==> src/rtl/seg_buf_writer.sv <==
// Writer side of the segmented sample buffer: fills one SEG_LEN-word segment from a
// valid/ready stream, pulses seg_done when full, and optionally ping-pongs to the next segment.
module seg_buf_writer #(
  parameter int SEG_LEN = 30,
  parameter int NUM_SEG = 4,
  parameter int ADDR_W  = 8,
  parameter int DATA_W  = 16,
  localparam int SEG_W  = $clog2(NUM_SEG),
  localparam int OFF_W  = $clog2(SEG_LEN)
) (
  input  logic              clk,
  input  logic              rstn,
  input  logic              start,
  input  logic [SEG_W-1:0]  select,
  input  logic              auto_next,
  input  logic              abort,
  input  logic              in_valid,
  input  logic [DATA_W-1:0] in_data,
  output logic              in_ready,
  output logic              we,
  output logic [ADDR_W-1:0] waddr,
  output logic [DATA_W-1:0] wdata,
  output logic              busy,
  output logic              seg_done,
  output logic [SEG_W-1:0]  done_seg
);

  typedef enum logic [1:0] {
    S_IDLE  = 2'd0,
    S_WRITE = 2'd1,
    S_DONE  = 2'd2
  } state_t;

  localparam logic [OFF_W-1:0] LAST_OFF = OFF_W'(SEG_LEN - 1);
  localparam logic [SEG_W-1:0] LAST_SEG = SEG_W'(NUM_SEG - 1);

  state_t              r_state;
  logic [OFF_W-1:0]    r_offset;
  logic [SEG_W-1:0]    r_cur_seg;
  logic                r_we;
  logic [ADDR_W-1:0]   r_waddr;
  logic [DATA_W-1:0]   r_wdata;
  logic                r_seg_done;
  logic [SEG_W-1:0]    r_done_seg;

  logic [ADDR_W-1:0]   w_addr;
  logic [SEG_W-1:0]    w_next_seg;

  // Segment base plus offset never exceeds NUM_SEG*SEG_LEN-1, which fits ADDR_W.
  assign w_addr     = ADDR_W'(r_cur_seg) * ADDR_W'(SEG_LEN) + ADDR_W'(r_offset);
  assign w_next_seg = (r_cur_seg == LAST_SEG) ? '0 : r_cur_seg + SEG_W'(1);

  // NOTE: each output is fully assigned by a continuous assign, so no latch can be inferred.
  assign in_ready = (r_state == S_WRITE);
  assign busy     = (r_state != S_IDLE);
  assign we       = r_we;
  assign waddr    = r_waddr;
  assign wdata    = r_wdata;
  assign seg_done = r_seg_done;
  assign done_seg = r_done_seg;

  // NOTE: all state uses non-blocking assignments so every register samples pre-edge values.
  always_ff @(posedge clk or negedge rstn) begin
    if (!rstn) begin
      r_state    <= S_IDLE;
      r_offset   <= '0;
      r_cur_seg  <= '0;
      r_we       <= 1'b0;
      r_waddr    <= '0;
      r_wdata    <= '0;
      r_seg_done <= 1'b0;
      r_done_seg <= '0;
    end else begin
      r_we       <= 1'b0;
      r_seg_done <= 1'b0;
      if (abort) begin
        r_state  <= S_IDLE;
        r_offset <= '0;
      end else begin
        case (r_state)
          S_IDLE: begin
            if (start) begin
              r_cur_seg <= select;
              r_offset  <= '0;
              r_state   <= S_WRITE;
            end
          end
          S_WRITE: begin
            if (in_valid) begin
              r_we    <= 1'b1;
              r_waddr <= w_addr;
              r_wdata <= in_data;
              if (r_offset == LAST_OFF) begin
                // Completion flags land in the same cycle as the segment's final write.
                r_offset   <= '0;
                r_state    <= S_DONE;
                r_seg_done <= 1'b1;
                r_done_seg <= r_cur_seg;
              end else begin
                r_offset <= r_offset + OFF_W'(1);
              end
            end
          end
          S_DONE: begin
            if (auto_next) begin
              r_cur_seg <= w_next_seg;
              r_state   <= S_WRITE;
            end else begin
              r_state <= S_IDLE;
            end
          end
          default: r_state <= S_IDLE;
        endcase
      end
    end
  end

endmodule

==> config.mk <==
export PLATFORM = ihp-sg13g2
export DESIGN_NAME = seg_buf_writer
export DESIGN_NICKNAME = d
export VERILOG_FILES = /design/src/rtl/seg_buf_writer.sv
export SDC_FILE = /design/constraint.sdc
export NUM_CORES = 1
export LEC_CHECK = 0
export BUFFER_PORTS_ARGS = -buffer_cell sg13g2_buf_2
export CORE_MARGIN = 24
export CORE_UTILIZATION = 47
export DETAILED_ROUTE_END_ITERATION = 8
export PLACE_DENSITY = 0.88
export SYNTH_ARGS = -nofsm -noshare
export SYNTH_HDL_FRONTEND = slang
export SYNTH_SLANG_ARGS = --single-unit
==> constraint.sdc <==
create_clock -name clk -period 0.94 [get_ports clk]
set_input_delay 0.188 -clock clk [delete_from_list [all_inputs] [get_ports clk]]
set_output_delay 0.188 -clock clk [all_outputs]
set_load 0.01 [all_outputs]
==> key figures, run 1 <==
Timing
  • Slew HR: 91.8%
  • Max-fanout violation count: 0
  • Max-slew violations: 0
  • Final hold slack: 0.151 ns
  • Final WS setup: -0.0485 ns
  • RSZ-0062 raised after global routing: yes
  • Final setup vio count: 24
  • Top achievable clock speed: 1010 MHz
  • Post-layout min period: 0.988 ns
  • Worst Tran Pin Value: 0.206 ns
  • Final hold vios: 0
  • Final period util: 105%
  • Clock skew: 0.00525 ns
  • Setup TNS: -0.507 ns

Route
  • Drt total wl: 5830 um
  • WL Metal3: 2880 um
  • Final antenna-violating net count: 0
  • Max Used Layer: Metal4
  • WL Metal2: 2920 um
  • Drt first pass iters: 4
  • Detailed Route Iter0 Violations: 38
  • # DRC: 0
  • Vias/cell: 5.21
  • Total number of vias: 1229
  • DR WL Metal4: 28 um
  • WL per Instance: 24.7 um

GRT
  • Global Route Usage Sum: 4.79%
  • Largest net degree at the start of global routing: 9
  • Grt ovf: 0
  • Number of global-route vias before repair: 1292
  • Global-route wire length before repair: 8470 um
  • Initial antenna violation count: 0

Floorplanning
  • Ports: 54
  • Core area: 6060 um^2
  • Row Count: 20
  • DIE WIDTH: 128 um
  • Die area: 16500 um^2
  • Initial Util: 50.2%
  • Die Ht: 128 um
  • Num tapcells: 0

Worst setup path
  • Crit path max-delay family: simple AND/OR/NAND/NOR gates
  • CP max FO: 7
  • Crit path DAT: 1.09 ns
  • Slowest stage cell, crit path: dfrbpq_2
  • Crit Path Class: flop to flop
  • Worst EP required: 1.04 ns
  • Worst-path cell chain: nor2b_2 > nor2b_2 > and2_2 > buf_4 > mux2_2
  • Number of buffer and inverter stages on the critical path: 1
  • Most frequent CP cell: nor2b_2
  • Crit path launch type: flop
  • Setup crit end kind: flop
  • CP max stage delay: 0.19 ns

Power
  • Pleak: 155 nW
  • Sequential fraction of design power: 62.8%
  • Clk pwr share: 18.1%
  • Sw Share: 19.4%
  • Gate power share: 19.2%
  • Sw Pwr: 0.801 mW
  • Maximum vdd ir drop: 5520 uV
  • P_int: 3.34 mW
  • Cell Pwr Density: 1040 nW/um^2
  • Total power: 4.14 mW

Placement
  • HPWL after DPL: 4660 um
  • Global placement routability congestion: 0.548
  • Worst slack at placement: -0.0580 ns
  • Port bufs: 52

Synth
  • Syn. warnings: 1
  • Syn Inst Count: 137
  • Cell area after synthesis: 3040 um^2
  • Number of library cell types mapped by synthesis: 31
  • Seq/Total Area, Yosys: 57.9%
  • Synth Register Bits: 36
  • Avg Cell Area, Syn: 22.2 um^2
  • Post-Syn Nets: 161

CTS
  • Max Root-Sink Buffers: 2
  • CTS tree: built
  • Clk pin slew, worst setup/hold paths: 0.04 ns
  • Clock insertion delay at the later pin of the skew report: 0.22 ns
  • Clock root buffer: buf_4
  • Clock Sinks: 36
  • Cts bufs inserted: 9
  • H-tree Lvls: 3

Job
  • Max cap viols: 0

Final layout
  • Nets@finish: 255
  • Fin util: 65.6%
  • Ant diodes: 0
  • Layout area overhead: 30.5%
  • Fraction of layout cells with a size suffix above 1: 44.5%
  • Most common cell after layout, fill and taps aside: buf_2
  • Most frequent cells in the layout: buf_2, dfrbpq_1, buf_1, mux2_1, buf_4
  • FILL cells: 305

Outcome
  • Outcome: complete, but fails checks
  • Failing checks: negative setup slack

Hold path
  • Worst min path class: primary input to flop
-- metrics by stage --
step	cells	cell area, um^2
final	236	3970
after CTS	234	3920
after global routing	236	3970
after detailed placement	215	3660
after floorplan	137	3060
after global placement	215	3660
-- layout make-up --
| type | instances | area [um^2] | area share, % |
|---|---|---|---|
| flip-flops and latches | 36 | 1770 | 44.5 |
| inverters | 5 | 32.7 | 0.822 |
| multi-input cells | 89 | 1170 | 29.4 |
| repair buffers | 89 | 824 | 20.7 |
| tie cells | 1 | 7.26 | 0.183 |
| clock inverters | 4 | 21.8 | 0.548 |
| clock buffers | 12 | 152 | 3.84 |
-- metal layers --
layer | global-route usage (%) | vias to the layer above
Metal4 | 0 | 0
Metal5 | 0 | -
Metal1 | - | 684
Metal3 | 8.59 | 8
Metal2 | 10.8 | 537
-- power groups by stage --
stage	Sequential (mW)	Combinational, mW	Clock [mW]
after floorplan	2.67	0.331	0
after global placement	2.62	0.749	0
after detailed placement	2.63	0.764	0
after CTS	2.60	0.800	0.763
after global routing	2.63	0.861	0.823
final	2.60	0.793	0.747
-- cells by family (layout without fill, tap and decap cells) --
| logic type | count (synthesis) | in the layout | share of synthesized area, % |
|---|---|---|---|
| AND/OR/NAND/NOR | 39 | 39 | 11.5 |
| buffers and inverters | 11 | 110 | 5.24 |
| XOR/XNOR | 9 | 9 | 4.29 |
| AO/OA/AOI/OAI | 17 | 17 | 5.96 |
| multiplexers | 24 | 24 | 14.8 |
| flip-flops | 36 | 36 | 57.9 |
| other | 1 | 1 | 0.238 |
-- worst paths after layout --
check | start | to | slack (ns) | cells after the start
min in group asynchronous | rstn | r_cur_seg[0] | 0.19 | 1
max | r_state[0] | wdata[10] | -0.05 | 5
max reg2reg | r_state[0] | wdata[10] | -0.05 | 5
min reg2reg | waddr[1] | waddr[1] | 0.30 | 2
min | select[0] | r_cur_seg[0] | 0.15 | 3
max in group asynchronous | rstn | wdata[4] | 0.48 | 2
-- synth_stat cells --
library cell / number / area (um^2)
nand2b_1: 2 / 18.1
and2_1: 1 / 9.07
and4_1: 1 / 14.5
mux2_1: 15 / 272
nand3_1: 2 / 18.1
a21oi_2: 4 / 58.1
nor2_1: 11 / 79.8
nand2_1: 7 / 50.8
and2_2: 1 / 10.9
or2_1: 1 / 9.07
inv_2: 1 / 7.26
nor2b_1: 3 / 27.2
a21o_1: 1 / 12.7
buf_8: 3 / 70.8
nand2_2: 1 / 10.9
or2_2: 1 / 10.9
a22oi_1: 1 / 10.8
dfrbpq_1: 36 / 1760
nor2b_2: 2 / 25.4
tielo: 1 / 7.26
nand3b_1: 1 / 12.7
inv_1: 4 / 21.8
mux2_2: 9 / 180
xor2_1: 3 / 43.5
o21ai_1: 3 / 27.2
buf_16: 1 / 45.4
a21oi_1: 8 / 72.6
nor3_1: 4 / 36.3
nor3_2: 1 / 16.3
buf_1: 2 / 14.5
xnor2_1: 6 / 87.1
-- flip-flops by register name, indices dropped and copies added (netlist names) --
register and count:
done_seg 2, r_cur_seg 2, r_offset 5, r_state 2
seg_done 1, waddr 7, wdata 16, we 1
-- worst min-delay path, delay by kind of cell --
kind                   cells  cell delay (ns)
and+or+nand+nor            2             0.09
buffers and inverters      1             0.06
-- timing repair --
| action | 4_1_cts | 5_1_grt |
|---|---|---|
| setup buffers | 3 | 3 |
| pin swaps | 0 | 5 |
| setup endpoints to repair | 27 | 36 |
| resized for setup | 9 | 9 |
| hold buffers | 0 | 0 |
(Power assumes the default switching activity.)
==> inputs of run 2 (changes only) <==
--- a/config.mk
+++ b/config.mk
@@ -5,11 +5,12 @@
 export SDC_FILE = /design/constraint.sdc
 export NUM_CORES = 1
 export LEC_CHECK = 0
+export ABC_AREA = 1
 export BUFFER_PORTS_ARGS = -buffer_cell sg13g2_buf_2
 export CORE_MARGIN = 24
 export CORE_UTILIZATION = 47
 export DETAILED_ROUTE_END_ITERATION = 8
-export PLACE_DENSITY = 0.88
+export PLACE_DENSITY = 0.87
 export SYNTH_ARGS = -nofsm -noshare
 export SYNTH_HDL_FRONTEND = slang
 export SYNTH_SLANG_ARGS = --single-unit
==> constraint.sdc (replaced) <==
create_clock -name clk -period 0.86 [get_ports clk]
set_input_delay 0.172 -clock clk [delete_from_list [all_inputs] [get_ports clk]]
set_output_delay 0.172 -clock clk [all_outputs]
set_load 0.01 [all_outputs]
==> run 2 against run 1 <==
Final cell count rose by 21%. Combinational power rose to 2.9 times the previous value. Core utilization rose by 3.8 points. Critical path depth rose by 3. Critical path type unchanged. The flow still finishes with violations (negative setup slack). Design area up 13%.
==> key figures, run 2 <==
Worst setup path
  • Worst EP required: 0.96 ns (-0.08 ns)
  • Reg2Reg Setup Slack: -0.16 ns (-0.11 ns)
  • Number of buffer and inverter stages on the critical path: 2 (+1)
  • RR Startpoint: r_state[0]
  • RR Endpoint: r_offset[1]
  • R2r worst-path depth: 8 (+3)
  • Slowest stage cell, crit path: dfrbpq_2
  • Crit path DAT: 1.12 ns (+0.03 ns)
  • Crit path max-delay family: simple AND/OR/NAND/NOR gates
  • CP max FO: 4 (-3)
  • Crit Path Class: flop to flop
  • CP max stage delay: 0.20 ns (about the same)
  • Most frequent CP cell: nor2_1
  • Crit path launch type: flop
  • Setup crit end kind: flop
  • Worst-path cell chain: inv_4 > nor3_2 > buf_2 > a22oi_1 > o21ai_1 > nor2_1 > nor2_1 > nor3_1

GRT
  • Number of global-route vias before repair: 1539 (+19%)
  • Grt ovf: 0 (unchanged)
  • Largest net degree at the start of global routing: 9 (unchanged)
  • Global Route Usage Sum: 5.40% (+0.61 points)
  • Global-route wire length before repair: 10300 um (+22%)
  • Initial antenna violation count: 0 (unchanged)

Timing
  • Max-fanout violation count: 0 (unchanged)
  • Setup TNS: -3.69 ns (-3.18 ns)
  • Clock skew: 0.00427 ns (-0.000983 ns)
  • Slew HR: 89.4% (-2.3 points)
  • Final setup vio count: 35 (+46%)
  • Final hold slack: 0.145 ns (-0.00588 ns)
  • Final hold vios: 0 (unchanged)
  • Worst Tran Pin Value: 0.265 ns (+0.0581 ns)
  • Final period util: 119% (+14 points)
  • Post-layout min period: 1.02 ns (+0.0341 ns)
  • Max-slew violations: 0 (unchanged)
  • Top achievable clock speed: 978 MHz (-3.3%)
  • RSZ-0062 raised after global routing: yes
  • Final WS setup: -0.163 ns (-0.114 ns)

Route
  • Total number of vias: 1492 (+21%)
  • # DRC: 0 (unchanged)
  • WL per Instance: 23.6 um (-4.2%)
  • Drt first pass iters: 4 (unchanged)
  • Vias/cell: 5.24 (+0.53%)
  • Detailed Route Iter0 Violations: 75 (+97%)
  • Drt total wl: 6740 um (+16%)
  • Final antenna-violating net count: 0 (unchanged)

CTS
  • H-tree Lvls: 3 (unchanged)
  • Cts bufs inserted: 9 (unchanged)
  • Max Root-Sink Buffers: 2 (unchanged)
  • Clock Sinks: 36 (unchanged)
  • CTS tree: built
  • Clk pin slew, worst setup/hold paths: 0.04 ns (about the same)
  • Clock root buffer: buf_4
  • Clock insertion delay at the later pin of the skew report: 0.22 ns (about the same)

Synth
  • Most frequent cell after synthesis: dfrbpq_1
  • Syn Inst Count: 168 (+23%)
  • Largest area contributor in the netlist: dfrbpq_1
  • Top cell type's share of synthesized area: 55.8% (-2.2 points)
  • Post-synth top cells: dfrbpq_1, mux2_1, nor2_1, inv_1, nand2_1
  • Cell area after synthesis: 3160 um^2 (+3.9%)
  • Top cells by area, synth: dfrbpq_1, mux2_1, xnor2_1, nor2_1, nand2_1
  • Synth Register Bits: 36 (unchanged)
  • Syn. warnings: 1 (unchanged)
  • Avg Cell Area, Syn: 18.8 um^2 (-15%)
  • Seq/Total Area, Yosys: 55.8% (-2.2 points)
  • Main synth FF type: dfrbpq_1
  • Number of library cell types mapped by synthesis: 21 (-32%)
  • Post-Syn Nets: 192 (+19%)

Final layout
  • Layout area overhead: 42.1%
  • Fraction of layout cells with a size suffix above 1: 45.3% (+0.77 points)
  • Most frequent cells in the layout: buf_2, buf_1, dfrbpq_1, inv_1, mux2_1
  • Non-filler cells, final: 285 (+21%)
  • Most common cell after layout, fill and taps aside: buf_2
  • Fin util: 69.4% (+3.8 points)
  • Ant diodes: 0 (unchanged)
  • Max FFs per register: 16 (unchanged)
  • Post-route cell area: 4490 um^2 (+13%)
  • Nets@finish: 304 (+19%)

Floorplanning
  • Num tapcells: 0 (unchanged)
  • Die Ht: 130 um (+1.2%)
  • Row Count: 21 (+5.0%)
  • Initial Util: 48.8% (-1.4 points)
  • Die area: 16900 um^2 (+2.4%)
  • DIE WIDTH: 130 um (+1.2%)
  • Core area: 6480 um^2 (+6.9%)
  • Ports: 54 (unchanged)

Placement
  • Port bufs: 52 (unchanged)
  • HPWL after DPL: 5190 um (+11%)
  • DP Cell Count: 258 (+20%)
  • Placed cell area: 3970 um^2 (+8.4%)
  • Global placement routability congestion: 0.545 (-0.53%)

Power
  • Maximum vdd ir drop: 13100 uV (+140%)
  • Cell Pwr Density: 1450 nW/um^2 (+40%)
  • Pleak: 165 nW (+6.2%)

Hold path
  • WHS Endpoint: wdata[14]
  • Worst min path class: primary input to flop
  • Hold Crit Start: in_data[14]
  • Hold Crit Depth: 2 (-1)

Job
  • Max cap viols: 0 (unchanged)

Outcome
  • Outcome: complete, but fails checks
  • Failing checks: negative setup slack
-- run 2: cell types whose count changed after synthesis, sizes merged, moves of 6 or more --
cell and delta:
nand3 +6, nor2 +13, mux2 -7, inv +16
o21ai +7, nand2 +12
-- run 2: routing by layer --
metal / GRT usage, % / wire length (um) / vias to the layer above
Metal1: - / - / 801
Metal4: 0 / 120 / 0
Metal2: 13.0 / 3570 / 665
Metal3: 9.04 / 3050 / 26
Metal5: 0 / 0 / -
-- run 2: worst max-delay path by stage --
stage,end,slack [ns],depth (start not counted),startpoint
final,r_offset[1],-0.16,8,r_state[0]
after global placement,done_seg[1],-0.10,8,abort
after floorplan,done_seg[1],-0.04,7,r_state[0]
after detailed placement,r_offset[1],-0.13,7,abort
after CTS,r_offset[2],-0.13,7,r_state[1]
after global routing,waddr[4],-0.23,8,r_cur_seg[1]
-- run 2: final cells by class --
class	count	area, um^2
Clock inverter	4	21.8
Sequential cell	36	1770
Clock buffer	12	152
Fill cell	293	1980
Multi-Input combinational cell	106	1230
Timing Repair Buffer	105	1160
Tie cell	1	7.26
Inverter	21	145
-- run 2: kinds of logic (layout without fill, tap and decap cells) --
| group | Yosys count | count (layout) | share of synthesized area, % |
|---|---|---|---|
| AND/OR/NAND/NOR | 59 | 59 | 16.2 |
| flip-flops | 36 | 36 | 55.8 |
| buffers and inverters | 25 | 142 | 6.77 |
| multiplexers | 17 | 17 | 9.75 |
| AO/OA/AOI/OAI | 21 | 21 | 7.11 |
| other | 1 | 1 | 0.229 |
| XOR/XNOR | 9 | 9 | 4.13 |
-- run 2: per-stage QoR --
stage,power [mW],setup slack (ns)
after CTS,6.39,-0.130
after global placement,5.30,-0.104
final,6.52,-0.163
after detailed placement,5.38,-0.134
after global routing,6.88,-0.230
after floorplan,4.45,-0.0419
-- run 2: repair_timing --
action                     CTS  global route
setup buffers                8             3
gates resized for setup     15            21
setup endpoints to repair   30            38
pin swaps                   11            15
hold buffers                 0             0
-- run 2: power by group --
group	internal (mW)	switching (mW)
Clock	0.436	0.394
Sequential	3.15	0.244
Combinational	1.21	1.09
Total	4.79	1.73
==> inputs of run 3 (changes only) <==
--- a/config.mk
+++ b/config.mk
@@ -7,9 +7,12 @@
 export LEC_CHECK = 0
 export ABC_AREA = 1
 export BUFFER_PORTS_ARGS = -buffer_cell sg13g2_buf_2
+export CELL_PAD_IN_SITES_DETAIL_PLACEMENT = 0
+export CELL_PAD_IN_SITES_GLOBAL_PLACEMENT = 2
 export CORE_MARGIN = 24
-export CORE_UTILIZATION = 47
+export CORE_UTILIZATION = 31
 export DETAILED_ROUTE_END_ITERATION = 8
+export HOLD_SLACK_MARGIN = 0.05
 export PLACE_DENSITY = 0.87
 export SYNTH_ARGS = -nofsm -noshare
 export SYNTH_HDL_FRONTEND = slang
==> run 3 against run 2 <==
The run still ends with negative setup slack unresolved. Clock power increased by 2.5%. Combinational power about the same. Register-to-register slack about the same. Largest cell class unchanged. Worst setup slack improved by 0.014 ns. Die area increased by 31%. Final cell count increased by 2.5%. Non-clock buffer count increased by 7. Global-route usage decreased by 1.4 points. Hold slack got worse by 0.016 ns.
==> key figures, run 3 (synthesis gave the netlist of run 2 again) <==
Floorplanning
  • Die Ht: 149 um (+15%)
  • Ports: 54 (unchanged)
  • Core area: 9910 um^2 (+53%)
  • Initial Util: 31.9% (-17 points)
  • Row Count: 26 (+24%)
  • DIE WIDTH: 149 um (+15%)
  • Die area: 22200 um^2 (+31%)
  • Num tapcells: 0 (unchanged)

CTS
  • Clock root buffer: buf_4
  • CTS tree: built
  • Cts bufs inserted: 9 (unchanged)
  • Hold-fix buffers at CTS: 0 (unchanged)
  • Max Root-Sink Buffers: 2 (unchanged)
  • Clk pin slew, worst setup/hold paths: 0.04 ns (about the same)
  • Clock Sinks: 36 (unchanged)
  • H-tree Lvls: 3 (unchanged)
  • Clock insertion delay at the later pin of the skew report: 0.23 ns (about the same)

Timing
  • Slew HR: 90.8% (+1.3 points)
  • Final WS setup: -0.148 ns (+0.0145 ns)
  • Max-fanout violation count: 0 (unchanged)
  • Max-slew violations: 0 (unchanged)
  • Final setup vio count: 34 (-2.9%)
  • Top achievable clock speed: 992 MHz (+1.4%)
  • RSZ-0062 raised after global routing: yes
  • Post-layout min period: 1.01 ns (-0.0145 ns)
  • Final hold vios: 0 (unchanged)
  • Worst Tran Pin Value: 0.232 ns (-0.0330 ns)
  • Clock skew: 0.00580 ns (+0.00154 ns)
  • Final period util: 117% (-1.7 points)

Route
  • Drt first pass iters: 4 (unchanged)
  • # DRC: 0 (unchanged)
  • Drt total wl: 6550 um (-2.9%)
  • Final antenna-violating net count: 0 (unchanged)
  • Total number of vias: 1433 (-4.0%)
  • WL per Instance: 22.4 um (-5.2%)
  • Detailed Route Iter0 Violations: 62 (-17%)
  • Vias/cell: 4.91 (-6.3%)

Job
  • Max cap viols: 0 (unchanged)

GRT
  • Number of global-route vias before repair: 1493 (-3.0%)
  • Largest net degree at the start of global routing: 9 (unchanged)
  • Global Route Usage Sum: 4.03% (-1.4 points)
  • Grt ovf: 0 (unchanged)
  • Initial antenna violation count: 0 (unchanged)
  • Global-route wire length before repair: 9520 um (-7.5%)

Placement
  • Global placement routability congestion: 0.554 (+1.7%)
  • Port bufs: 52 (unchanged)
  • Placed cell area: 3930 um^2 (-1.1%)
  • HPWL after DPL: 5150 um (-0.68%)

Final layout
  • Nets@finish: 311 (+2.3%)
  • Layout area overhead: 42.7%
  • Most frequent cells in the layout: buf_2, buf_1, dfrbpq_1, inv_1, mux2_1
  • Fraction of layout cells with a size suffix above 1: 42.5% (-2.8 points)
  • Max FFs per register: 16 (unchanged)
  • Most common cell after layout, fill and taps aside: buf_2
  • FILL cells: 591 (+100%)
  • Post-route cell area: 4510 um^2 (+0.48%)
  • Ant diodes: 0 (unchanged)

Worst setup path
  • Crit Path Class: flop to flop
  • Crit path DAT: 1.12 ns (about the same)
  • Crit path max-delay family: simple AND/OR/NAND/NOR gates
  • Setup crit end kind: flop
  • Crit path launch type: flop
  • Worst-path cell chain: buf_4 > buf_8 > nor2_2 > xnor2_1 > buf_1 > nand2_2 > nand2_2 > nand2_1 > nand3_1 > nand2_1
  • Worst EP required: 0.97 ns (about the same)
  • Slowest stage cell, crit path: dfrbpq_2
  • CP max FO: 3 (-1)
  • Number of buffer and inverter stages on the critical path: 3 (+1)
  • CP max stage delay: 0.20 ns (about the same)

Outcome
  • Outcome: complete, but fails checks
  • Failing checks: negative setup slack

Hold path
  • Worst min path class: primary input to flop

Power
  • Maximum vdd ir drop: 17700 uV (+35%)
  • Total power: 6.55 mW (+0.44%)
  • Cell Pwr Density: 1450 nW/um^2 (about the same)
  • Pleak: 371 nW (+130%)
[run 3: path summary, 6_finish.rpt]
check | from | endpoint | slack, ns | cells after the start
max | r_cur_seg[0] | waddr[4] | -0.15 | 10
max reg2reg | r_cur_seg[0] | waddr[4] | -0.15 | 10
min reg2reg | waddr[5] | waddr[5] | 0.30 | 2
max in group asynchronous | rstn | r_offset[4] | 0.48 | 2
min | in_data[8] | wdata[8] | 0.13 | 2
min in group asynchronous | rstn | wdata[0] | 0.17 | 1
[run 3: power breakdown]
group / switching [mW] / internal [mW]
sequential: 0.232 / 3.15
combinational: 1.06 / 1.26
clock: 0.415 / 0.436
[run 3: layout make-up]
type	instances	area (um^2)	area share [%]
clock buffers	12	152	3.38
clock inverters	4	21.8	0.482
inverters	21	147	3.26
multi-input cells	106	1210	26.8
flip-flops and latches	36	1770	39.3
tie cells	1	7.26	0.161
repair buffers	112	1200	26.6
[run 3: worst reg2reg max path, stage by stage, from the launching register on]
cell	delay, ns
dfrbpq_2	0.20
buf_4	0.08
buf_8	0.07
nor2_2	0.07
xnor2_1	0.13
buf_1	0.11
nand2_2	0.07
nand2_2	0.04
nand2_1	0.05
nand3_1	0.04
nand2_1	0.04
[run 3: timing repair]
item	in CTS	in global routing
pin swaps	8	8
setup endpoints to repair	34	37
setup buffers	8	8
resized for setup	20	12
[run 3: routing by layer]
layer / wire length, um / track usage [%] / vias up / part of all wire [%]
Metal3: 3060 / 6.80 / 7 / 47
Metal2: 3420 / 9.62 / 611 / 52
Metal1: - / - / 815 / -
Metal5: 0 / 0 / - / 0
Metal4: 65 / 0 / 0 / 0.99
[run 3: metrics by stage]
step / TNS, ns / instances / hold slack (ns) / setup WS [ns] / util, %
finish: -2.83 / 292 / 0.129 / -0.148 / 45.6
global route: -5.23 / 292 / 0.113 / -0.222 / 45.6
CTS: -1.75 / 285 / 0.123 / -0.108 / 44.2
detailed placement: -4.60 / 261 / 0.285 / -0.177 / 39.6
global placement: -3.69 / 261 / 0.284 / -0.138 / 39.6
floorplan: -0.713 / 168 / 0.269 / -0.0419 / -
